[src/rtl/seg7_scan_driver.sv]
// rtl/seg7_scan_driver.sv - multiplexed 7-segment scan driver with tear-free load, blanking and PWM
//
// Purpose: latches NUM_DIGITS hex digit codes and decimal points at frame
// boundaries and scans them onto one common 7-segment bus, one digit slot of
// SCAN_DIV cycles at a time, with optional leading-zero blanking and 4-bit PWM
// brightness. All display outputs are registered (one cycle latency).
//
// Ports:
//   clk         system clock
//   rst_n       synchronous reset, active-low
//   digits_in   digit codes, [3:0] = digit 0 (rightmost)
//   dp_in       decimal point per digit, 1 = lit
//   load        1-cycle strobe sampling digits_in/dp_in into the pending buffer
//   lz_blank    1 = blank leading zeros (digit 0 never blanked, dp never blanked)
//   brightness  0 = dark .. 15 = full on
//   seg         segments {g,f,e,d,c,b,a}, active-high
//   dp          decimal point of the current digit, active-high
//   dig_en      one-hot digit enable, active-high
//   frame_done  1-cycle pulse the cycle after the last slot of a frame ends
module seg7_scan_driver #(
  parameter int NUM_DIGITS = 4,
  parameter int SCAN_DIV   = 10000
) (
  input  logic                    clk,
  input  logic                    rst_n,
  input  logic [4*NUM_DIGITS-1:0] digits_in,
  input  logic [NUM_DIGITS-1:0]   dp_in,
  input  logic                    load,
  input  logic                    lz_blank,
  input  logic [3:0]              brightness,
  output logic [6:0]              seg,
  output logic                    dp,
  output logic [NUM_DIGITS-1:0]   dig_en,
  output logic                    frame_done
);

  localparam int IDX_W = (NUM_DIGITS > 1) ? $clog2(NUM_DIGITS) : 1;
  localparam int CNT_W = $clog2(SCAN_DIV);
  localparam int DW    = 4 * NUM_DIGITS;

  logic [CNT_W-1:0]      slot_cnt;
  logic [3:0]            pwm_cnt;
  logic [IDX_W-1:0]      idx;

  logic [DW-1:0]         pend_digits;
  logic [NUM_DIGITS-1:0] pend_dp;
  logic                  pending_valid;
  logic [DW-1:0]         act_digits;
  logic [NUM_DIGITS-1:0] act_dp;

  logic                  slot_end;
  logic                  fb;
  logic                  pwm_on;
  logic [3:0]            cur_digit;
  logic [DW-1:0]         digits_from_idx;
  logic                  blank;
  logic [6:0]            seg_nxt;
  logic                  dp_nxt;
  logic [NUM_DIGITS-1:0] dig_en_nxt;

  function automatic logic [6:0] seg7_decode(input logic [3:0] d);
    case (d)
      4'h0: seg7_decode = 7'h3F;
      4'h1: seg7_decode = 7'h06;
      4'h2: seg7_decode = 7'h5B;
      4'h3: seg7_decode = 7'h4F;
      4'h4: seg7_decode = 7'h66;
      4'h5: seg7_decode = 7'h6D;
      4'h6: seg7_decode = 7'h7D;
      4'h7: seg7_decode = 7'h07;
      4'h8: seg7_decode = 7'h7F;
      4'h9: seg7_decode = 7'h6F;
      4'hA: seg7_decode = 7'h77;
      4'hB: seg7_decode = 7'h7C;
      4'hC: seg7_decode = 7'h39;
      4'hD: seg7_decode = 7'h5E;
      4'hE: seg7_decode = 7'h79;
      default: seg7_decode = 7'h71;
    endcase
  endfunction

  always_comb begin
    slot_end = (slot_cnt == CNT_W'(SCAN_DIV - 1));
    fb       = slot_end && (idx == IDX_W'(NUM_DIGITS - 1));
    pwm_on   = (brightness == 4'hF) || (pwm_cnt < brightness);
  end

  // Shifting the active digits down to the current index leaves only this
  // digit and those above it; all-zero means it is a leading zero.
  always_comb begin
    digits_from_idx = act_digits >> (4 * int'(idx));
    cur_digit       = digits_from_idx[3:0];
    blank           = lz_blank && (idx != '0) && (digits_from_idx == '0);
    seg_nxt         = '0;
    dp_nxt          = 1'b0;
    dig_en_nxt      = '0;
    if (pwm_on) begin
      seg_nxt         = blank ? 7'h00 : seg7_decode(cur_digit);
      dp_nxt          = act_dp[idx];
      dig_en_nxt[idx] = 1'b1;
    end
  end

  // Scan timing: slot counter, PWM phase (restarts every slot) and digit index.
  always_ff @(posedge clk) begin
    if (!rst_n) begin
      slot_cnt   <= '0;
      pwm_cnt    <= '0;
      idx        <= '0;
      frame_done <= 1'b0;
    end else begin
      frame_done <= fb;
      if (slot_end) begin
        slot_cnt <= '0;
        pwm_cnt  <= '0;
        idx      <= (idx == IDX_W'(NUM_DIGITS - 1)) ? '0 : idx + IDX_W'(1);
      end else begin
        slot_cnt <= slot_cnt + CNT_W'(1);
        pwm_cnt  <= pwm_cnt + 4'd1;
      end
    end
  end

  // Double buffer: loads land in pending and only reach the displayed copy at
  // a frame boundary; a load coinciding with the boundary bypasses pending.
  always_ff @(posedge clk) begin
    if (!rst_n) begin
      pend_digits   <= '0;
      pend_dp       <= '0;
      pending_valid <= 1'b0;
      act_digits    <= '0;
      act_dp        <= '0;
    end else if (fb) begin
      pending_valid <= 1'b0;
      if (load) begin
        act_digits <= digits_in;
        act_dp     <= dp_in;
      end else if (pending_valid) begin
        act_digits <= pend_digits;
        act_dp     <= pend_dp;
      end
    end else if (load) begin
      pend_digits   <= digits_in;
      pend_dp       <= dp_in;
      pending_valid <= 1'b1;
    end
  end

  always_ff @(posedge clk) begin
    if (!rst_n) begin
      seg    <= '0;
      dp     <= 1'b0;
      dig_en <= '0;
    end else begin
      seg    <= seg_nxt;
      dp     <= dp_nxt;
      dig_en <= dig_en_nxt;
    end
  end

endmodule
[config.mk]
export PLATFORM = asap7
export DESIGN_NAME = seg7_scan_driver
export DESIGN_NICKNAME = d
export VERILOG_FILES = /design/src/rtl/seg7_scan_driver.sv
export SDC_FILE = /design/constraint.sdc
export NUM_CORES = 1
export LEC_CHECK = 0
export ABC_CLOCK_PERIOD_IN_PS = 890
export BUFFER_PORTS_ARGS = -buffer_cell BUFx4_ASAP7_75t_R
export CAP_MARGIN = 25
export CELL_PAD_IN_SITES_DETAIL_PLACEMENT = 1
export CELL_PAD_IN_SITES_GLOBAL_PLACEMENT = 1
export CORE_UTILIZATION = 30
export CORNER = WC
export CTS_CLUSTER_DIAMETER = 10
export DETAILED_ROUTE_END_ITERATION = 8
export HOLD_SLACK_MARGIN = 15.0
export PLACE_DENSITY_LB_ADDON = 0.1
export SYNTH_ARGS = -nofsm -noshare
export SYNTH_HDL_FRONTEND = slang
export SYNTH_SLANG_ARGS = --single-unit
[constraint.sdc]
# times in ps, capacitances in fF
create_clock -name clk -period 890 [get_ports clk]
set_input_delay 178 -clock clk [delete_from_list [all_inputs] [get_ports clk]]
set_output_delay 178 -clock clk [all_outputs]
set_load 0.5 [all_outputs]
==> results.py, run 1 <==
metrics = {
    "worst_hold_path": {
        "min-delay-path-class": "flip-flop to flip-flop",
    },
    "timing": {
        "relSlewSlack": 0.1724,
        "clock_skew_ps": 7.222,
        "grt_setup_unrepaired": "no",
        "setup_viol": 0,
        "fin_setup_tns_ps": 0,
        "hold_viol": 0,
        "post-route-period-util": 0.6660,
        "holdWs_ps": 94.60,
        "post-route-min-period_ps": 592.8,
        "tightest_slew_ps": 264.8,
        "fin_ws_ps": 297.2,
        "max_freq_ghz": 1.687,
        "finalMaxSlewViolations": 0,
    },
    "synth": {
        "postSynthCellCount": 412,
        "syn_avg_cell_area_um2": 0.1362,
        "ys_warn_count": 1,
        "yosysSeqAreaShare": 0.3846,
        "yosysUniqueCellTypes": 35,
        "syn_nets": 440,
        "synth_seq_cells": 74,
        "synth_area_um2": 56.10,
    },
    "worst_setup_path": {
        "crit_path_end_kind": "flip-flop",
        "worst-endpoint-arrival_ps": 681,
        "critical_path_class": "flip-flop to flip-flop",
        "critPathLaunchType": "flip-flop",
        "worstPathMaxFanout": 40,
        "cp_data_required_time_ps": 978,
    },
    "floorplanning": {
        "ios": 41,
        "die_w_um": 15.68,
        "fp.dieArea_um2": 245.7,
        "std_cell_rows": 50,
        "die_y_um": 15.68,
        "initial_utilization": 0.3054,
        "coreArea_um2": 183.7,
    },
    "global_route": {
        "grt_pass1_wl_um": 1677,
        "grt_pass1_vias": 3417,
        "grt_max_degree": 56,
        "track_usage": 0.05386,
        "grt_overflow_total": 0,
    },
    "place": {
        "gp_congestion": 0.5322,
        "portBuffers": 40,
        "dp_hpwl_um": 728.1,
        "dp_slack_ps": 258.7,
    },
    "final_layout": {
        "diodes": 0,
        "final_net_count": 447,
        "mostFrequentLayoutCell": "DFFHQNx1",
        "layout_common_cells": "DFFHQNx1 (74), NAND2x1 (56), BUFx4 (49)",
        "utilization": 0.3316,
        "drive_above_1_share": 0.4340,
        "area_growth_syn_to_layout_pct": 8.576,
    },
    "clocking": {
        "cts_sinks": 74,
        "clkTransAtPathRegs_ps": 35,
        "ctsResizeCount": 0,
        "cts_made_buffers": 9,
        "postCtsSetupRepairBufs": 0,
        "clk_latency_ps": 93,
        "cts_tree": "done",
        "clockBufferDepth": 2,
        "htreeDepth": 3,
        "cts_hold_buffers": 0,
        "ctsRootBufferMaster": "BUFx4",
    },
    "route": {
        "post_drt_wl_per_cell_um": 1.996,
        "drc": 0,
        "first_pass_iters": 4,
        "via_per_inst": 6.622,
        "drt_iter0_markers": 44,
        "antenna_left": 0,
        "vias": 3470,
        "drt_wl_total_um": 1046,
    },
    "pwr": {
        "p_leak_nw": 790.3,
        "power_density_mw_per_mm2": 2494,
        "vdd_drop_max_mv": 0.8740,
    },
    "outcome": {
        "status": "complete, no violations",
    },
    "run": {
        "drv_cap": 0,
    },
}
==> layer usage <==
metal	routed length, um	global-route usage
M2	481	0.1221
M3	476	0.1012
M4	48	0.01828
M5	40	0.02267
M6	0	0
M7	0	0
==> cells in the mapped netlist <==
| cell | number | area share |
|---|---|---|
| INVx1 | 19 | 0.015 |
| XNOR2x2 | 2 | 0.0057 |
| INVx3 | 1 | 0.0013 |
| NAND2x1 | 56 | 0.087 |
| BUFx4f | 1 | 0.0021 |
| OR4x1 | 5 | 0.0091 |
| OA211x2 | 48 | 0.10 |
| XOR2x2 | 5 | 0.014 |
| OA31x2 | 1 | 0.0039 |
| OR3x1 | 9 | 0.014 |
| BUFx3 | 2 | 0.0031 |
| AND5x1 | 2 | 0.0042 |
| DFFHQNx1 | 74 | 0.38 |
| AND3x1 | 22 | 0.034 |
| OR5x1 | 1 | 0.0021 |
| BUFx12f | 3 | 0.014 |
| OAI21x1 | 5 | 0.010 |
| NOR3x1 | 1 | 0.0029 |
| AO31x2 | 1 | 0.0042 |
| INVx6 | 1 | 0.0021 |
| AND4x2 | 6 | 0.012 |
| OA21x2 | 25 | 0.045 |
| AND4x1 | 7 | 0.013 |
| AO22x1 | 1 | 0.0023 |
| MAJx2 | 1 | 0.0023 |
| AO222x2 | 1 | 0.0031 |
| BUFx6f | 3 | 0.0078 |
| OR2x2 | 7 | 0.011 |
| AOI211x1 | 8 | 0.025 |
| BUFx2 | 38 | 0.049 |
| NOR2x1 | 22 | 0.034 |
| AOI22x1 | 6 | 0.016 |
| AO211x2 | 8 | 0.033 |
| AO21x1 | 3 | 0.0047 |
| AND2x2 | 17 | 0.027 |
==> final cells by class <==
class,count,area (um2)
timing repair buffer,43,4.301
inverter,21,1.035
tap,100,2.916
clock buffer,16,1.866
fill,975,122.8
multi-input combinational,270,29.22
sequential,74,21.58
==> flip-flops by register name (all words and copies together) (netlist names) <==
name	flops
seg	7
pending_valid	1
act_digits	16
pend_dp	4
pend_digits	16
dp	1
pwm_cnt	4
dig_en	4
slot_cnt	14
frame_done	1
act_dp	4
idx	2
==> critical path, stage by stage, from the launching register on <==
cell and delay, ps:
DFFHQNx1 189, NOR2x1 89, AND4x1 46, BUFx2 107, OA211x2 110, OA21x2 40
==> power by group <==
| part | internal (mW) | leakage, nW | total [mW] | switching [mW] |
|---|---|---|---|---|
| registers | 0.0799 | 199 | 0.0822 | 0.00213 |
| logic | 0.00796 | 559 | 0.0141 | 0.00556 |
| clock network | 0.0293 | 32.3 | 0.0557 | 0.0263 |
==> per-stage QoR <==
stage	total power [mW]	std cells	area [um2]
5_1_grt	0.1570	524	60.92
3_5_place_dp	0.09931	508	59.05
3_3_place_gp	0.09925	508	59.05
2_1_floorplan	0.09643	412	56.10
6_report	0.1520	524	60.92
4_1_cts	0.1535	524	60.92
==> cells by family (layout without fill, tap and decap cells) <==
group,count (synthesis),count (layout),share of synthesized area
AOI/OAI and AO/OA,107,107,0.2477
adders and majority gates,1,1,0.002339
and+or+nand+nor,155,155,0.2508
DFF,74,74,0.3846
xor gates and xnor gates,7,7,0.02001
buffers and inverters,68,80,0.09459
==> path summary, 6_finish.rpt <==
kind	slack, ps	from	endpoint	cells after the start
worst max-delay path	297	idx[0]$_SDFFE_PN0P_	act_digits[14]$_SDFFE_PN0P_	5
worst min-delay path	95	pending_valid$_SDFFE_PP0P_	pending_valid$_SDFFE_PP0P_	2
worst max register to register	297	idx[0]$_SDFFE_PN0P_	act_digits[14]$_SDFFE_PN0P_	5
worst min register to register	95	pending_valid$_SDFFE_PP0P_	pending_valid$_SDFFE_PP0P_	2
(Power assumes the default switching activity.)
==> inputs of run 2 (changes only) <==
- ABC_AREA: unset -> 1
- ABC_CLOCK_PERIOD_IN_PS: 890 -> 475
- clock period: 890 -> 475 ps (I/O delays scaled with it)
==> results.py, run 2 <==
metrics = {
    "clocking": {
        "postCtsSetupRepairBufs": 0,
        "clockBufferDepth": 2,
        "htreeDepth": 3,
        "cts_tree": "done",
        "cts_sinks": 74,
        "cts_hold_buffers": 0,
        "ctsRootBufferMaster": "BUFx4",
        "cts_made_buffers": 9,
        "clkTransAtPathRegs_ps": 39,
        "clk_latency_ps": 93,
        "ctsResizeCount": 0,
    },
    "final_layout": {
        "final_net_count": 624,
        "drive_above_1_share": 0.2030,
        "mostFrequentLayoutCell": "INVx1",
        "area_growth_syn_to_layout_pct": 13.47,
        "reg_top3": "act_digits (16), pend_digits (16), slot_cnt (14)",
        "diodes": 0,
        "layout_common_cells": "INVx1 (80), DFFHQNx1 (73), NOR2x1 (63)",
    },
    "timing": {
        "fin_ws_ps": 29.01,
        "fin_setup_tns_ps": 0,
        "finalMaxSlewViolations": 0,
        "max_freq_ghz": 2.242,
        "tightest_slew_ps": 196.0,
        "hold_viol": 0,
        "relSlewSlack": 0.3874,
        "grt_setup_unrepaired": "no",
        "clock_skew_ps": 7.142,
        "setup_viol": 0,
        "post-route-min-period_ps": 446.0,
        "post-route-period-util": 0.9389,
    },
    "synth": {
        "synth_xor_area_frac": 0.007172,
        "yosysMostFrequentCell": "INVx1",
        "synth_top_area_frac": 0.3217,
        "synth_comb_area_leader": "simple AND/OR/NAND/NOR gates",
        "synth_seq_cells": 74,
        "synth_fa_ha_area_frac": 0,
        "yosys_most_used_dff": "DFFHQNx1",
        "ys_warn_count": 1,
        "synth.area.top_cells": "DFFHQNx1 (32%), AOI21x1 (11%), OAI21x1 (11%)",
        "synth_compound_area_frac": 0.2608,
        "syn_avg_cell_area_um2": 0.1220,
        "syn_nets": 578,
        "synth_area_um2": 67.08,
        "yosys.area.top_type": "DFFHQNx1",
        "yosysSeqAreaShare": 0.3217,
        "yosysUniqueCellTypes": 26,
        "synthArstFlopShare": 0,
        "synth_commonest_cells": "INVx1 (83), DFFHQNx1 (74), NOR2x1 (63), AOI21x1 (62), OAI21x1 (61)",
        "postSynthCellCount": 550,
        "yosys.area_share.simple": 0.3136,
    },
    "worst_setup_path": {
        "r2r_cells": 10,
        "regToRegSetupSlack_ps": 29,
        "critPathLaunchType": "flip-flop",
        "cp_data_required_time_ps": 546,
        "crit_path_end_kind": "flip-flop",
        "worstPathMaxFanout": 8,
        "r2r_end": "seg[3]$_SDFF_PP0_",
        "worst-endpoint-arrival_ps": 517,
        "critical_path_class": "flip-flop to flip-flop",
        "r2r_start": "idx[0]$_SDFFE_PN0P_",
    },
    "floorplanning": {
        "initial_utilization": 0.3031,
        "fp.dieArea_um2": 287.4,
        "ios": 41,
        "std_cell_rows": 55,
        "die_y_um": 16.95,
        "coreArea_um2": 221.3,
        "die_w_um": 16.95,
    },
    "global_route": {
        "grt_pass1_vias": 4360,
        "grt_max_degree": 28,
        "grt_pass1_wl_um": 2077,
        "track_usage": 0.05627,
        "grt_overflow_total": 0,
    },
    "worst_hold_path": {
        "min_to": "pend_digits[11]$_SDFFE_PN0P_",
        "hold_start": "digits_in[11]",
        "min_path_cells": 3,
        "min-delay-path-class": "primary input to flip-flop",
    },
    "route": {
        "drc": 0,
        "first_pass_iters": 3,
        "antenna_left": 0,
        "drt_iter0_markers": 66,
        "drt_wl_total_um": 1243,
        "via_per_inst": 5.889,
        "post_drt_wl_per_cell_um": 1.748,
        "vias": 4187,
    },
    "pwr": {
        "p_leak_nw": 935.3,
        "vdd_drop_max_mv": 1.168,
        "power_density_mw_per_mm2": 3832,
    },
    "place": {
        "portBuffers": 40,
        "dp_hpwl_um": 977,
        "gp_congestion": 0.5267,
        "dp_slack_ps": 29.09,
    },
    "run": {
        "drv_cap": 0,
    },
    "outcome": {
        "status": "complete, no violations",
    },
}
run 2: cell types whose count changed after synthesis, moves of 22 or more:
cell	change
AO21x1	+26
AOI21x1	+62
BUFx2	-22
INVx1	+64
NAND3x1	+27
NOR2x1	+41
OA211x2	-48
OAI21x1	+56
run 2: kinds of logic after synthesis:
logic type,count (synthesis)
buf+inv,116
xor+xnor,3
flops,74
compound gates,158
simple gates,199
run 2: area by class of cell:
class	count	area (um2)
timing repair buffer	64	6.488
fill	1296	145.2
multi-input combinational	360	39.02
clock buffer	14	1.677
sequential	74	21.59
tap	110	3.208
inverter	87	3.951
clock inverter	2	0.1895
run 2: report_power, final:
part	switching [mW]	internal [mW]	total [mW]
clock	0.0530	0.0525	0.106
sequential	0.00277	0.149	0.152
combinational	0.0195	0.0145	0.0347
total	0.0753	0.215	0.292
run 2: per-layer routing:
| metal | vias up | GRT usage | wire length [um] |
|---|---|---|---|
| M6 | 0 | 0 | 0 |
| M1 | 1843 | - | - |
| M7 | - | 0 | 0 |
| M5 | 0 | 0.01752 | 26 |
| M4 | 19 | 0.01567 | 58 |
| M3 | 80 | 0.1127 | 603 |
| M2 | 2245 | 0.1282 | 554 |
run 2: worst max-delay path by stage:
| stage | end | from | cells past startpoint |
|---|---|---|---|
| floorplan | seg[2]$_SDFF_PP0_ | idx[0]$_SDFFE_PN0P_ | 10 |
| global placement | seg[3]$_SDFF_PP0_ | idx[0]$_SDFFE_PN0P_ | 10 |
| detailed placement | seg[3]$_SDFF_PP0_ | idx[0]$_SDFFE_PN0P_ | 10 |
| CTS | seg[3]$_SDFF_PP0_ | idx[0]$_SDFFE_PN0P_ | 10 |
| global route | seg[3]$_SDFF_PP0_ | idx[0]$_SDFFE_PN0P_ | 10 |
| finish | seg[3]$_SDFF_PP0_ | idx[0]$_SDFFE_PN0P_ | 10 |
run 2: metrics by stage:
stage | cells | instance area (um2) | hold slack (ps) | util | total power [mW]
after floorplan | 550 | 67.08 | 90.46 | - | 0.1820
after global placement | 695 | 74.26 | 94.26 | 0.3355 | 0.1923
after detailed placement | 695 | 74.26 | 94.36 | 0.3355 | 0.1928
after CTS | 711 | 76.12 | 40.59 | 0.3439 | 0.2954
after global routing | 711 | 76.12 | 37.83 | 0.3439 | 0.3016
final | 711 | 76.12 | 45.65 | 0.3439 | 0.2917
run 2: worst max-delay path, stage by stage (launching register included):
cell and delay (ps):
DFFHQNx2 111, BUFx2 60, NOR2x1 35, INVx1 21, AOI21x1 21, NOR2x1 55
AOI21x1 44, NAND2x1 22, NAND2x1 21, NAND2x1 17, NOR2x1 15
==> inputs of run 3 (changes only) <==
- ABC_AREA: 1 -> 0
==> results.py, run 3 (synthesized netlist as in run 1, its figures left out) <==
metrics = {
    "outcome": {
        "status": "complete, no violations",
    },
    "final_layout": {
        "diodes": 0,
        "drive_above_1_share": 0.4483,
        "seq_area_um2": 21.58,
        "mostFrequentLayoutCell": "DFFHQNx1",
        "reg_top3": "act_digits (16), pend_digits (16), slot_cnt (14)",
        "multiInputGateArea_um2": 29.22,
        "layout_common_cells": "DFFHQNx1 (74), NAND2x1 (56), BUFx4 (49)",
        "fill_cells": 964,
        "final_net_count": 458,
        "area_growth_syn_to_layout_pct": 10.65,
        "finalInstanceArea_um2": 62.08,
    },
    "global_route": {
        "grt_pass1_vias": 3450,
        "grt_pass1_wl_um": 1691,
        "track_usage": 0.05443,
        "grt_max_degree": 55,
        "grt_overflow_total": 0,
    },
    "place": {
        "portBuffers": 40,
        "gp_congestion": 0.5445,
        "dp_hpwl_um": 758.7,
        "place_area_um2": 60.22,
    },
    "timing": {
        "grt_setup_unrepaired": "no",
        "hold_viol": 0,
        "fin_setup_tns_ps": 0,
        "post-route-min-period_ps": 456.7,
        "setup_viol": 0,
        "clock_skew_ps": 7.335,
        "finalMaxSlewViolations": 0,
        "max_freq_ghz": 2.190,
        "tightest_slew_ps": 135.3,
        "relSlewSlack": 0.5771,
        "post-route-period-util": 0.9614,
    },
    "pwr": {
        "vdd_drop_max_mv": 1.533,
        "p_leak_nw": 823.9,
        "power_density_mw_per_mm2": 4586,
    },
    "floorplanning": {
        "fp.dieArea_um2": 245.7,
        "ios": 41,
        "coreArea_um2": 183.7,
        "std_cell_rows": 50,
        "initial_utilization": 0.3054,
        "die_w_um": 15.68,
        "die_y_um": 15.68,
    },
    "clocking": {
        "ctsResizeCount": 0,
        "cts_hold_buffers": 0,
        "ctsRootBufferMaster": "BUFx4",
        "clockBufferDepth": 2,
        "cts_made_buffers": 9,
        "htreeDepth": 3,
        "cts_sinks": 74,
        "clk_latency_ps": 93,
        "cts_tree": "done",
        "clkTransAtPathRegs_ps": 37,
        "postCtsSetupRepairBufs": 0,
    },
    "route": {
        "wl_m4_um": 44,
        "antenna_left": 0,
        "first_pass_iters": 4,
        "drt_wl_total_um": 1074,
        "post_drt_wl_per_cell_um": 2.007,
        "drc": 0,
        "m2_length_um": 498,
        "drt_iter0_markers": 63,
        "wl_m3_um": 492,
        "vias": 3491,
        "via_per_inst": 6.525,
    },
    "worst_setup_path": {
        "cpMaxStageDelayCell": "OR5x1",
        "path_cells": "BUFx6f -> INVx6 -> AOI211x1 -> OR4x1 -> OR5x1 -> OA211x2",
        "cp_data_required_time_ps": 562,
        "worstPathMaxFanout": 19,
        "critPathMaxStageDelay_ps": 91,
        "worst-endpoint-arrival_ps": 543,
        "critical_path_class": "flip-flop to flip-flop",
        "critical_path.top_delay_family": "simple AND/OR/NAND/NOR gates",
        "crit_path_end_kind": "flip-flop",
        "critPathLaunchType": "flip-flop",
        "path_buf_inv": 2,
    },
    "worst_hold_path": {
        "min-delay-path-class": "primary input to flip-flop",
    },
    "run": {
        "drv_cap": 0,
    },
}
run 3: changes by cell type in the layout (fill, tap and decap cells not counted), sizes merged, moves of 29 or more:
cell   before  now
INV        89   21
AOI21      62    0
OAI21      61    5
NOR2       72   22
OA211       0   48
NAND3      29    0
run 3: worst paths after layout:
kind / from / endpoint / slack [ps] / depth (start not counted)
worst max-delay path: idx[0]$_SDFFE_PN0P_ / seg[5]$_SDFF_PP0_ / 18 / 6
worst min-delay path: digits_in[8] / pend_digits[8]$_SDFFE_PN0P_ / 60 / 2
worst max register to register: idx[0]$_SDFFE_PN0P_ / seg[5]$_SDFF_PP0_ / 18 / 6
worst min register to register: idx[0]$_SDFFE_PN0P_ / dig_en[0]$_SDFF_PN0_ / 90 / 1
run 3: cell type report:
type	count	share of cell area
clock buffers	16	0.03006
repair buffers	54	0.08807
flip-flops and latches	74	0.3476
inverters	21	0.01667
well taps	100	0.04697
multi-input cells	270	0.4706
run 3: metrics by stage:
stage          hold WS (ps)  cells    util  power (mW)  worst slack [ps]
3_5_place_dp          91.00    519  0.3278      0.1862             29.62
3_3_place_gp          90.58    519  0.3278      0.1860             36.44
5_1_grt               50.15    535  0.3379      0.2932             8.478
4_1_cts               55.17    535  0.3379      0.2879             24.31
2_1_floorplan         90.10    412       -      0.1800             36.29
6_report              59.94    535  0.3379      0.2847             18.35
run 3: power by group:
group	leakage (nW)	total, mW	switching [mW]	internal (mW)
registers	199	0.154	0.00393	0.150
clock network	32.3	0.104	0.0494	0.0550
logic	593	0.0265	0.0106	0.0154
total	824	0.285	0.0639	0.220
run 3: worst register-to-register path, stage by stage, from the launching register on:
cell and delay (ps):
DFFHQNx1 90, BUFx6f 47, INVx6 37, AOI211x1 41, OR4x1 70, OR5x1 91, OA211x2 75
run 3: routing by layer:
metal  share of wire  GRT usage  vias to the layer above
M4             0.041    0.01571                       35
M5             0.036    0.02367                        0
M6                 0          0                        0
M7                 0          0                        -
M3              0.46     0.1009                       77
M1                 -          -                     1468
M2              0.46     0.1267                     1911
